<file path="src/rtl/datapath_rr_arbiter.sv">
// Round-robin arbiter granting one requester at a time to a shared flop-feedback datapath stage.
// Optional macro DP_ARB_RECOVER_EN inserts a one-cycle RECOVER bubble between tenures.
module datapath_rr_arbiter #(
   parameter int NREQ = 4,
   parameter int HOLD = 4
) (
   input  logic                    tau2015_clk,
   input  logic                    rst,
   input  logic [NREQ-1:0]         req,
   input  logic [NREQ-1:0]         last,
   output logic [NREQ-1:0]         gnt,
   output logic [$clog2(NREQ)-1:0] gnt_id,
   output logic                    dp_en,
   output logic                    busy
);

   localparam int IDW = $clog2(NREQ);
   localparam int BW  = $clog2(HOLD + 1);

   typedef enum logic [1:0] {
      S_IDLE    = 2'd0,
`ifdef DP_ARB_RECOVER_EN
      S_RECOVER = 2'd2,
`endif
      S_GRANT   = 2'd1
   } state_t;

   state_t          r_state;
   logic [NREQ-1:0] r_gnt;
   logic [IDW-1:0]  r_gnt_id;
   logic [IDW-1:0]  r_ptr;
   logic [BW-1:0]   r_beat;
   logic            r_busy;

   state_t          w_state_nxt;
   logic [NREQ-1:0] w_gnt_nxt;
   logic [IDW-1:0]  w_gnt_id_nxt;
   logic [IDW-1:0]  w_ptr_nxt;
   logic [BW-1:0]   w_beat_nxt;
   logic            w_dp_en;
   logic            w_end;
   logic [IDW-1:0]  w_ptr_inc;
   logic [IDW-1:0]  w_scan_ptr;
   logic            w_win_vld;
   logic [IDW-1:0]  w_win_id;
   logic [NREQ-1:0] w_win_onehot;

   assign w_dp_en   = |(r_gnt & req);
   assign w_ptr_inc = (r_gnt_id == IDW'(NREQ - 1)) ? '0 : r_gnt_id + IDW'(1);

   // A tenure ends on an owner's last beat, at the HOLD limit, or when the owner drops its request.
   assign w_end = (r_state == S_GRANT) &&
                  ((w_dp_en && (last[r_gnt_id] || (r_beat == BW'(HOLD - 1)))) || !req[r_gnt_id]);

   // On a handover edge the scan must start from the pointer being written on that same edge.
   assign w_scan_ptr = (r_state == S_GRANT) ? w_ptr_inc : r_ptr;

   always_comb begin
      logic [IDW:0] v_idx;
      w_win_vld = 1'b0;
      w_win_id  = '0;
      // Scan downwards so the smallest offset from the pointer is the last one to write.
      for (int i = NREQ - 1; i >= 0; i--) begin
         v_idx = {1'b0, w_scan_ptr} + (IDW + 1)'(i);
         if (v_idx >= (IDW + 1)'(NREQ)) v_idx = v_idx - (IDW + 1)'(NREQ);
         if (req[v_idx[IDW-1:0]]) begin
            w_win_vld = 1'b1;
            w_win_id  = v_idx[IDW-1:0];
         end
      end
   end

   assign w_win_onehot = NREQ'(1) << w_win_id;

   // NOTE: every output of this block gets a default first, so no path can leave one unassigned and infer a latch.
   always_comb begin
      w_state_nxt  = r_state;
      w_gnt_nxt    = r_gnt;
      w_gnt_id_nxt = r_gnt_id;
      w_ptr_nxt    = r_ptr;
      w_beat_nxt   = r_beat;
      case (r_state)
         S_IDLE: begin
            if (w_win_vld) begin
               w_state_nxt  = S_GRANT;
               w_gnt_nxt    = w_win_onehot;
               w_gnt_id_nxt = w_win_id;
               w_beat_nxt   = '0;
            end
         end
         S_GRANT: begin
            if (w_end) begin
               w_ptr_nxt  = w_ptr_inc;
               w_beat_nxt = '0;
`ifdef DP_ARB_RECOVER_EN
               w_state_nxt = S_RECOVER;
               w_gnt_nxt   = '0;
`else
               if (w_win_vld) begin
                  w_gnt_nxt    = w_win_onehot;
                  w_gnt_id_nxt = w_win_id;
               end else begin
                  w_state_nxt = S_IDLE;
                  w_gnt_nxt   = '0;
               end
`endif
            end else if (w_dp_en) begin
               w_beat_nxt = r_beat + BW'(1);
            end
         end
`ifdef DP_ARB_RECOVER_EN
         S_RECOVER: begin
            if (w_win_vld) begin
               w_state_nxt  = S_GRANT;
               w_gnt_nxt    = w_win_onehot;
               w_gnt_id_nxt = w_win_id;
            end else begin
               w_state_nxt = S_IDLE;
            end
         end
`endif
         default: begin
            w_state_nxt = S_IDLE;
            w_gnt_nxt   = '0;
         end
      endcase
   end

   // NOTE: sequential state uses non-blocking assignments so all registers update from the same pre-edge values.
   always_ff @(posedge tau2015_clk or posedge rst) begin
      if (rst) begin
         r_state  <= S_IDLE;
         r_gnt    <= '0;
         r_gnt_id <= '0;
         r_ptr    <= '0;
         r_beat   <= '0;
         r_busy   <= 1'b0;
      end else begin
         r_state  <= w_state_nxt;
         r_gnt    <= w_gnt_nxt;
         r_gnt_id <= w_gnt_id_nxt;
         r_ptr    <= w_ptr_nxt;
         r_beat   <= w_beat_nxt;
         r_busy   <= (w_state_nxt != S_IDLE);
      end
   end

   assign gnt    = r_gnt;
   assign gnt_id = r_gnt_id;
   assign dp_en  = w_dp_en;
   assign busy   = r_busy;

endmodule

</file>
<file path="config.mk">
export PLATFORM = ihp-sg13g2
export DESIGN_NAME = datapath_rr_arbiter
export DESIGN_NICKNAME = d
export VERILOG_FILES = /design/src/rtl/datapath_rr_arbiter.sv
export SDC_FILE = /design/constraint.sdc
export NUM_CORES = 1
export LEC_CHECK = 0
export BUFFER_PORTS_ARGS = -buffer_cell sg13g2_buf_2
export CAP_MARGIN = 15
export CORE_AREA = 20 20 83 86
export DETAILED_ROUTE_END_ITERATION = 12
export DIE_AREA = 0 0 103 106
export GPL_TIMING_DRIVEN = 0
export SLEW_MARGIN = 10
export SYNTH_ARGS = -nofsm -noshare
export SYNTH_HDL_FRONTEND = slang
export SYNTH_SLANG_ARGS = --single-unit
export TNS_END_PERCENT = 50
</file>
<file path="constraint.sdc">
create_clock -name tau2015_clk -period 4.2 [get_ports tau2015_clk]
set_clock_uncertainty 0.2 [all_clocks]
set_input_delay 0.21 -clock tau2015_clk [delete_from_list [all_inputs] [get_ports tau2015_clk]]
set_output_delay 0.21 -clock tau2015_clk [all_outputs]
set_load 0.01 [all_outputs]
</file>
==> results of run 1 <==
final cells by class:
type	count	area, um^2	area share (%)
Clock buffer	3	27.22	1.636
Buffer	1	45.36	2.726
Timing Repair Buffer	20	176.0	10.58
Multi-Input combinational cell	71	789.3	47.44
Sequential cell	12	587.9	35.33
Inverter	7	38.10	2.290
cells in the final DEF, fill, tap and decap left out, drive strengths merged:
cell / n
nand3: 4
and3: 2
or2: 4
a21o: 4
and4: 1
nor2b: 4
dfrbpq: 12
a21oi: 5
a221oi: 1
nor2: 5
nand3b: 3
mux4: 1
nand2: 6
nor3: 1
or3: 1
and2: 3
buf: 24
a22oi: 4
inv: 7
xor2: 1
mux2: 8
nand2b: 2
o21ai: 11
worst max-delay path: cells and delay by family (launching register included):
kind | cells | cell delay [ns]
mux | 2 | 0.42
flops | 1 | 0.24
compound gates | 1 | 0.12
simple gates | 3 | 0.40
buf+inv | 2 | 0.28
sequential cells by signal, summed over array words and instances, names as in the netlist:
name,count
r_ptr,2
gnt_id,2
r_beat,3
busy,1
gnt,4
metrics by stage:
| stage | cell area (um^2) | setup WS [ns] | total power (W) |
|---|---|---|---|
| floorplan | 1461 | 2.763 | 0.0004052 |
| CTS | 1664 | 2.454 | 0.0005013 |
| global route | 1664 | 2.351 | 0.0005331 |
| finish | 1664 | 2.445 | 0.0005001 |
| global placement | 1615 | 2.628 | 0.0004615 |
| detailed placement | 1637 | 2.497 | 0.0004637 |
routing by layer:
layer | share of wire (%) | global-route usage (%) | wire length (um) | vias up
Metal5 | 0 | 0 | 0 | -
Metal4 | 0.79 | 0 | 22 | 0
Metal3 | 42 | 5.760 | 1174 | 4
Metal2 | 57 | 10.21 | 1571 | 335
Metal1 | - | - | - | 380
cell families after synthesis:
logic type / Yosys count / share of synthesized area, %
compound gates: 25 / 17.51
xor+xnor: 1 / 0.9939
buf+inv: 8 / 5.715
flops: 12 / 40.25
mux: 9 / 12.67
simple gates: 36 / 22.86
power groups by stage:
stage / logic [W] / registers (W) / clock network [W]
after global placement: 0.000221 / 0.000241 / 0
after CTS: 0.000225 / 0.000239 / 0.0000375
final: 0.000225 / 0.000239 / 0.0000361
after floorplan: 0.000166 / 0.000239 / 0
after detailed placement: 0.000221 / 0.000242 / 0
after global routing: 0.000248 / 0.000244 / 0.0000411
worst max path at each step:
| stage | startpoint | end | slack (ns) | depth (start not counted) |
|---|---|---|---|---|
| after floorplan | gnt_id[0] | gnt[1] | 2.76 | 7 |
| after global placement | gnt_id[0] | gnt[1] | 2.63 | 7 |
| after detailed placement | gnt_id[0] | gnt[1] | 2.50 | 8 |
| after CTS | gnt_id[0] | gnt[1] | 2.45 | 8 |
| after global routing | gnt_id[0] | gnt[1] | 2.35 | 8 |
| final | gnt_id[0] | gnt[1] | 2.45 | 8 |
==> results by group, run 1 <==
Global route
  – GR Overflow Total: 0
  – First-pass GRT wire length: 4615 um
  – Initial antenna violation count: 0
  – Largest net degree at the start of global routing: 9
  – GRT Total Usage: 3.824%
  – Vias in the first global route: 771

Synth
  – Flops & latches, synth: 12
  – Post-synthesis cell count: 91
  – Cell taking the most area after synthesis: dfrbpq_1
  – Most common cell in the synthesized netlist: dfrbpq_1
  – Ys flop type: dfrbpq_1
  – Dominant cells by area after synthesis: dfrbpq_1 40%, mux2_1 8.7%, o21ai_1 6.8%, a21oi_1 3.1%, buf_16 3.1%
  – Ys Warns: 1
  – Yosys top cell area share: 40.25%
  – Register area share after synthesis: 40.25%
  – Synth cell types: 25
  – Mapped cell area: 1461 um^2
  – Most frequent cells after synthesis: 12 x dfrbpq_1, 11 x o21ai_1, 7 x inv_1, 7 x mux2_1, 6 x nand2_1
  – Syn_area_per_cell: 16.05 um^2
  – Syn nets: 101

Clocking
  – TritonCTS Buffers: 3
  – Clock Tree Root: buf_2
  – CTS tree: built
  – Num Clock Sinks: 12
  – H-tree levels: 1
  – CTS resizes: 0
  – Clk slew on worst S/H paths: 0.06 ns
  – Worst skew pair latency: 0.16 ns
  – CTS hold repair buffers: 0
  – Post-CTS Repair Setup Buffers: 0
  – Bufs on Longest Clock Path: 2

Routing
  – Via density per instance: 6.307
  – 1st-iter DRT viols: 50
  – DRT antenna net count: 0
  – First drt pass iteration count: 4
  – Via Count: 719
  – Wire length per cell: 24.28 um
  – Residual DRC count: 0
  – Total wire length: 2768 um

Critical path
  – R2R depth: 8
  – Reg-to-reg critical path endpoint: gnt[1]
  – R2r startpoint: gnt_id[0]
  – Worst R2R Setup Slack: 2.45 ns
  – CP startpoint kind: flop
  – Slowest cell on the critical path: dfrbpq_1
  – Crit Path Max Fanout: 8
  – CP max stage delay: 0.24 ns
  – CP Capture Type: flop
  – Critical Path RT: 4.05 ns
  – CP arrival: 1.61 ns
  – Worst setup path class: flop to flop
  – CP cell instances: buf_16, buf_1, mux2_2, nand2_1, a21o_2, nand3_1, nand2b_1, mux2_1

Final layout
  – Post-Route Utilization: 44.09%
  – Finished Layout Cells: 114
  – Layout fillers: 242
  – Area growth, synth to finish: 13.91%
  – N_diodes: 0
  – Share of cells above drive strength 1: 20.18%
  – Fin nets: 126

Floorplan
  – Width of the chip: 103 um
  – N_taps: 0
  – Starting Density: 38.70%
  – Core Area: 3774 um^2
  – Die area: 10,920 um^2
  – Die Y: 106 um
  – Site row count: 16
  – Ports: 18

Worst hold path
  – Hold Crit Start: r_beat[2]
  – Min-Delay Path Depth: 1
  – Type of the most critical hold path: flop to flop
  – Hold worst-path end: r_beat[2]

Placed design
  – Placed cells: 111
  – Final GP Congestion: 0.4922
  – HPWL Detailed: 2158 um
  – Port Buffers: 17

STA
  – Tcrit/Tclk final: 41.78%
  – Tmin final: 1.755 ns
  – RSZ-0062 raised after global routing: false
  – Max Slew Vio Count: 0
  – # setup viols final: 0
  – Slew of the pin with the lowest slew margin: 0.4082 ns
  – Final hold vios: 0
  – Slew Limit Headroom: 83.72%
  – Max-fanout violation count: 0
  – Hold_ws: 0.09685 ns
  – FMAX: 569.9 MHz
  – Setup total negative slack: 0 ns

Power
  – Leakage Power: 138.6 nW
  – PwrDens: 300.6 nW/um^2
  – Int Power: 0.0003474 W
  – Sequential power share: 47.8%
  – Net Switching: 0.0001526 W
  – Net Sw Frac: 30.51%
  – Comb pwr share: 45.0%
  – VDD IR max: 0.001591 V
  – Clock network power share: 7.2%

Outcome
  – Outcome: completed

Flow run
  – Max-Cap Viols: 0
Power figures use the tool's default switching activity.
==> run 2: changes to the inputs <==
--- a/config.mk
+++ b/config.mk
@@ -5,11 +5,12 @@
 export SDC_FILE = /design/constraint.sdc
 export NUM_CORES = 1
 export LEC_CHECK = 0
+export ABC_AREA = 1
 export BUFFER_PORTS_ARGS = -buffer_cell sg13g2_buf_2
 export CAP_MARGIN = 15
-export CORE_AREA = 20 20 83 86
+export CORE_MARGIN = 20
+export CORE_UTILIZATION = 40
 export DETAILED_ROUTE_END_ITERATION = 12
-export DIE_AREA = 0 0 103 106
 export GPL_TIMING_DRIVEN = 0
 export SLEW_MARGIN = 10
 export SYNTH_ARGS = -nofsm -noshare
==> constraint.sdc (replaced) <==
create_clock -name tau2015_clk -period 1.5 [get_ports tau2015_clk]
set_clock_uncertainty 0.2 [all_clocks]
set_input_delay 0.075 -clock tau2015_clk [delete_from_list [all_inputs] [get_ports tau2015_clk]]
set_output_delay 0.075 -clock tau2015_clk [all_outputs]
set_load 0.01 [all_outputs]
==> results by group, run 2 <==
Synth
  – Flops & latches, synth: 12 (unchanged)
  – Register area share after synthesis: 36.53% (-3.7 points)
  – Syn_area_per_cell: 11.75 um^2 (-27%)
  – Most frequent cells after synthesis: 48 x nand2_1, 19 x inv_1, 16 x nand3_1
  – Post-synthesis cell count: 137 (+51%)
  – Yosys top cell area share: 36.53% (-3.7 points)
  – Syn nets: 147 (+46%)
  – Cell taking the most area after synthesis: dfrbpq_1
  – Synth cell types: 17 (-32%)
  – Most common cell in the synthesized netlist: nand2_1
  – Ys Warns: 1 (unchanged)
  – Ys flop type: dfrbpq_1
  – Dominant cells by area after synthesis: dfrbpq_1 37%, nand2_1 22%, nand3_1 9.0%, inv_1 6.4%, o21ai_1 6.2%
  – Mapped cell area: 1609 um^2 (+10%)

Outcome
  – Violated checks: negative setup slack
  – Outcome: finished with violations

Global route
  – First-pass GRT wire length: 5587 um (+21%)
  – Initial antenna violation count: 0 (unchanged)
  – Largest net degree at the start of global routing: 9 (unchanged)
  – GRT Total Usage: 4.707% (+0.88 points)
  – GR Overflow Total: 0 (unchanged)
  – Vias in the first global route: 958 (+24%)

STA
  – Max-fanout violation count: 0 (unchanged)
  – Worst setup margin: -0.06505 ns (-2.510 ns)
  – FMAX: 639.0 MHz (+12%)
  – Slew of the pin with the lowest slew margin: 0.2308 ns (-0.1774 ns)
  – Final hold vios: 0 (unchanged)
  – Tcrit/Tclk final: 104.3% (+63 points)
  – Max Slew Vio Count: 0 (unchanged)
  – Hold_ws: 0.07579 ns (-0.02106 ns)
  – Slew Limit Headroom: 90.80% (+7.1 points)
  – Tmin final: 1.565 ns (-0.1896 ns)
  – RSZ-0062 raised after global routing: true
  – # setup viols final: 5 (+5)

Routing
  – Total wire length: 3553 um (+28%)
  – Uppermost layer routed: Metal4
  – WL Metal2: 1963 um (+25%)
  – 1st-iter DRT viols: 60 (+20%)
  – DRT antenna net count: 0 (unchanged)
  – Via density per instance: 5.464 (-13%)
  – Routed wl Metal3: 1486 um (+27%)
  – Via Count: 989 (+38%)
  – Metal4 WL post-DR: 104 um (+370%)
  – Residual DRC count: 0 (unchanged)
  – First drt pass iteration count: 4 (unchanged)
  – Wire length per cell: 19.63 um (-19%)

Floorplan
  – Width of the chip: 103.4 um (+0.42%)
  – Ports: 18 (unchanged)
  – Core Area: 3803 um^2 (+0.77%)
  – Starting Density: 42.32% (+3.6 points)
  – Die Y: 103.4 um (-2.4%)
  – N_taps: 0 (unchanged)
  – Site row count: 16 (unchanged)
  – Die area: 10,700 um^2 (-2.0%)

Critical path
  – WP buf/inv: 3 (+1)
  – CP most frequent cell: nand2_2
  – CP Capture Type: flop
  – Worst R2R Setup Slack: -0.07 ns (-2.51 ns)
  – Worst Setup SP: busy
  – Delay-heaviest family, CP: simple AND/OR/NAND/NOR gates
  – Crit Path Max Fanout: 8 (unchanged)
  – Slowest cell on the critical path: dfrbpq_2
  – CP startpoint kind: flop
  – Reg-to-reg critical path endpoint: gnt[3]
  – Worst setup path class: flop to flop
  – Critical Path RT: 1.36 ns (-2.69 ns)
  – R2R depth: 14 (+6)
  – CP max stage delay: 0.21 ns (-0.03 ns)
  – R2r startpoint: busy
  – CP cell instances: o21ai_1, buf_2, buf_16, nand2_2, o21ai_1, buf_1, nor2_2, a21oi_2, nand2_2, nand2_2, nand2_2, nor2_2, nand2_2, nand2_2
  – CP arrival: 1.42 ns (-0.19 ns)

Final layout
  – Max FFs per register: 4 (unchanged)
  – N_diodes: 0 (unchanged)
  – Share of cells above drive strength 1: 30.39% (+10 points)
  – Post-Route Utilization: 55.06% (+11 points)
  – Fin nets: 193 (+53%)
  – Finished Layout Cells: 181 (+59%)
  – Commonest non-fill, non-tap cell in the layout: nand2_1
  – Commonest cells after routing, fill and taps aside: 35 x nand2_1, 22 x buf_2, 20 x buf_1, 19 x nand2_2, 17 x inv_1
  – Area growth, synth to finish: 30.10%

Clocking
  – Clock Tree Root: buf_2
  – Num Clock Sinks: 12 (unchanged)
  – Worst skew pair latency: 0.17 ns (about the same)
  – H-tree levels: 1 (unchanged)
  – Bufs on Longest Clock Path: 2 (unchanged)
  – TritonCTS Buffers: 3 (unchanged)
  – Clk slew on worst S/H paths: 0.07 ns (about the same)
  – CTS tree: built

Placed design
  – Port Buffers: 17 (unchanged)
  – Final GP Congestion: 0.4923 (about the same)
  – Placed cells: 158 (+42%)
  – Post-Place Setup Slack: -0.3621 ns (-2.859 ns)
  – HPWL Detailed: 2749 um (+27%)

Power
  – VDD IR max: 0.01470 V (+820%)
  – Leakage Power: 115.4 nW (-17%)
  – PwrDens: 967.9 nW/um^2 (+220%)

Worst hold path
  – Type of the most critical hold path: input port to asynchronous set/reset pin

Flow run
  – Max-Cap Viols: 0 (unchanged)
run 2: area by class of cell:
type	count	area [um^2]
inverters	19	107.1
multi-input cells	105	970.7
clock buffers	3	27.22
repair buffers	42	395.5
fillers	242	1709
flip-flops and latches	12	593.3
run 2: routing by layer:
metal | GRT usage (%) | vias to the layer above
Metal1 | - | 533
Metal2 | 12.05 | 439
Metal3 | 7.399 | 17
Metal4 | 0 | 0
Metal5 | 0 | -
run 2: logic make-up (layout without fill, tap and decap cells):
family                 count (synthesis)  in the layout  synth area share (%)
AND/OR/NAND/NOR                       83             83                 42.16
buffers and inverters                 20             64                 7.892
AO/OA/AOI/OAI                         19             19                 10.71
flip-flops                            12             12                 36.53
XOR/XNOR                               3              3                 2.706
run 2: through the flow:
| step | area (um^2) | TNS (ns) | total power (W) |
|---|---|---|---|
| final | 2094 | -0.2288 | 0.002027 |
| after CTS | 2032 | -0.5335 | 0.001902 |
| after detailed placement | 1793 | -2.180 | 0.001645 |
| after global placement | 1764 | -0.3013 | 0.001593 |
| after floorplan | 1609 | 0 | 0.001381 |
| after global routing | 2094 | -1.238 | 0.002183 |
run 2: worst max path at each step:
stage / endpoint / slack [ns] / cells past startpoint
4_1_cts: gnt[0] / -0.11 / 14
5_1_grt: gnt[3] / -0.18 / 14
3_5_place_dp: gnt[3] / -0.36 / 13
3_3_place_gp: gnt[2] / -0.06 / 11
2_1_floorplan: gnt[0] / 0.07 / 11
6_report: gnt[3] / -0.07 / 14
run 2: power breakdown:
part / switching (W) / internal, W
Sequential: 0.0000622 / 0.000611
Combinational: 0.000742 / 0.000507
Clock: 0.0000645 / 0.0000401
run 2: tightest hold or removal path: cells and delay by family:
family | cells | cell delay, ns
buffers and inverters | 3 | 0.24
run 2: timing repair:
action,4_1_cts,5_1_grt
setup buffers,12,8
resized for setup,18,13
setup endpoints to repair,9,9
pin swaps,8,11
endpoints found under the hold margin,1,0
hold buffers,2,0
==> run 3: changes to the inputs <==
--- a/config.mk
+++ b/config.mk
@@ -6,12 +6,14 @@
 export NUM_CORES = 1
 export LEC_CHECK = 0
 export ABC_AREA = 1
-export BUFFER_PORTS_ARGS = -buffer_cell sg13g2_buf_2
 export CAP_MARGIN = 15
 export CORE_MARGIN = 20
 export CORE_UTILIZATION = 40
+export CTS_CLUSTER_SIZE = 8
 export DETAILED_ROUTE_END_ITERATION = 12
+export DONT_BUFFER_PORTS = 1
 export GPL_TIMING_DRIVEN = 0
+export REMOVE_ABC_BUFFERS = 1
 export SLEW_MARGIN = 10
 export SYNTH_ARGS = -nofsm -noshare
 export SYNTH_HDL_FRONTEND = slang
==> results by group, run 3 (synthesis gave the netlist of run 2 again) <==
Routing
  – Via Count: 857 (-13%)
  – DRT antenna net count: 0 (unchanged)
  – Residual DRC count: 0 (unchanged)
  – First drt pass iteration count: 4 (unchanged)
  – Wire length per cell: 20.11 um (+2.4%)
  – 1st-iter DRT viols: 42 (-30%)
  – Total wire length: 3177 um (-11%)
  – Via density per instance: 5.424 (-0.73%)
  – Metal4 WL post-DR: 10 um (-90%)
  – Routed wl Metal3: 1462 um (-1.6%)
  – WL Metal2: 1704 um (-13%)

Final layout
  – Commonest cells after routing, fill and taps aside: 35 x nand2_1, 19 x nand2_2, 16 x inv_1, 16 x nand3_1, 14 x buf_1
  – Commonest non-fill, non-tap cell in the layout: nand2_1
  – Share of cells above drive strength 1: 24.68% (-5.7 points)
  – Fin nets: 170 (-12%)
  – Post-Route Utilization: 49.05% (-6.0 points)
  – Max FFs per register: 4 (unchanged)
  – Area growth, synth to finish: 15.90%
  – N_diodes: 0 (unchanged)

Global route
  – Largest net degree at the start of global routing: 9 (unchanged)
  – GRT Total Usage: 4.414% (-0.29 points)
  – First-pass GRT wire length: 5349 um (-4.3%)
  – Vias in the first global route: 921 (-3.9%)
  – GR Overflow Total: 0 (unchanged)
  – Initial antenna violation count: 0 (unchanged)

STA
  – Worst setup margin: -0.01859 ns (+0.04647 ns)
  – Slew of the pin with the lowest slew margin: 0.2343 ns (+0.003494 ns)
  – # setup viols final: 5 (unchanged)
  – Slew Limit Headroom: 90.66% (-0.14 points)
  – Final hold vios: 0 (unchanged)
  – Tmin final: 1.519 ns (-0.04647 ns)
  – Tcrit/Tclk final: 101.2% (-3.1 points)
  – FMAX: 658.5 MHz (+3.1%)
  – Max Slew Vio Count: 0 (unchanged)
  – RSZ-0062 raised after global routing: true
  – Max-fanout violation count: 0 (unchanged)

Critical path
  – CP Capture Type: flop
  – Worst Setup SP: gnt_id[0]
  – Crit Path Max Fanout: 7 (-1)
  – Worst setup path class: flop to flop
  – CP arrival: 1.38 ns (-0.04 ns)
  – R2r startpoint: gnt_id[0]
  – Critical Path RT: 1.36 ns (about the same)
  – CP startpoint kind: flop

Outcome
  – Outcome: finished with violations
  – Violated checks: negative setup slack

Floorplan
  – Ports: 18 (unchanged)
  – Die area: 10,700 um^2 (unchanged)
  – Width of the chip: 103.4 um (unchanged)
  – Die Y: 103.4 um (unchanged)
  – Core Area: 3803 um^2 (unchanged)
  – N_taps: 0 (unchanged)
  – Site row count: 16 (unchanged)
  – Starting Density: 42.32% (unchanged)

Clocking
  – Clk slew on worst S/H paths: 0.07 ns (about the same)
  – Clock Tree Root: buf_2
  – TritonCTS Buffers: 3 (unchanged)
  – Bufs on Longest Clock Path: 2 (unchanged)
  – Worst skew pair latency: 0.16 ns (about the same)
  – Num Clock Sinks: 12 (unchanged)
  – H-tree levels: 1 (unchanged)
  – CTS tree: built

Placed design
  – Post-Place Setup Slack: -0.2532 ns (+0.1090 ns)
  – Final GP Congestion: 0.4950 (+0.55%)
  – Port Buffers: 0 (-17)
  – HPWL Detailed: 2462 um (-10%)

Flow run
  – Max-Cap Viols: 0 (unchanged)

Worst hold path
  – Type of the most critical hold path: input port to asynchronous set/reset pin
## run 3: changes by cell type in the layout (fill, tap and decap cells not counted)
cell / change
inv_1: -1
buf_1: -6
a21oi_1: +1
buf_16: -1
dfrbpq_1: -2
buf_2: -17
inv_4: +1
dfrbpq_2: +2
nor2_1: +1
a21oi_2: -1
nor2_2: -1
buf_4: +1
## run 3: timing repair
action / CTS / global route
setup buffers: 11 / 3
pin swaps: 4 / 11
endpoints found under the hold margin: 1 / 0
resized for setup: 10 / 20
hold buffers: 2 / 0
endpoints found under the setup margin: 9 / 9
## run 3: final cells by class
| class | instances | area (um^2) |
|---|---|---|
| multi-input combinational | 105 | 961.6 |
| timing repair buffer | 19 | 166.9 |
| sequential | 12 | 596.9 |
| inverter | 19 | 112.5 |
| fill | 239 | 1938 |
| clock buffer | 3 | 27.22 |
## run 3: stage by stage
| step | cells | cell area, um^2 | TNS, ns | hold WS (ns) |
|---|---|---|---|---|
| finish | 158 | 1865 | -0.07206 | 0.02025 |
| global route | 158 | 1865 | -1.186 | 0.02302 |
| CTS | 155 | 1771 | -0.01183 | 0.01635 |
| detailed placement | 139 | 1608 | -1.742 | 0.02177 |
| global placement | 136 | 1586 | -2.324 | 0.02097 |
| floorplan | 136 | 1586 | -0.3277 | 0.002464 |
## run 3: final timing paths
check,end,slack [ns],cells past startpoint
max reg2reg,gnt[0],-0.02,12
min reg2reg,r_ptr[0],0.11,2
max,gnt[0],-0.02,12
min,busy,0.02,2
max in group asynchronous,gnt_id[0],0.96,2
min in group tau2015_clk,gnt_id[1],0.03,5
## run 3: critical path: stages (launching register included)
cell      delay (ns)
dfrbpq_2        0.26
nand2_2         0.06
o21ai_1         0.07
buf_4           0.17
nand2_2         0.05
o21ai_1         0.06
nand2b_2        0.13
nor2b_2         0.13
nand2_2         0.08
nand2_2         0.04
nand2_2         0.07
nand2_2         0.05
nand2_2         0.04
## run 3: per-layer routing
| layer | track usage [%] | vias up | part of all wire [%] |
|---|---|---|---|
| Metal5 | 0 | - | 0 |
| Metal4 | 0 | 0 | 0.31 |
| Metal3 | 7.534 | 4 | 46 |
| Metal2 | 10.49 | 367 | 54 |
| Metal1 | - | 486 | - |
Power of run 3 is not shown: default switching activity piles up to over one toggle a cycle in this logic, so the estimate is an artifact.
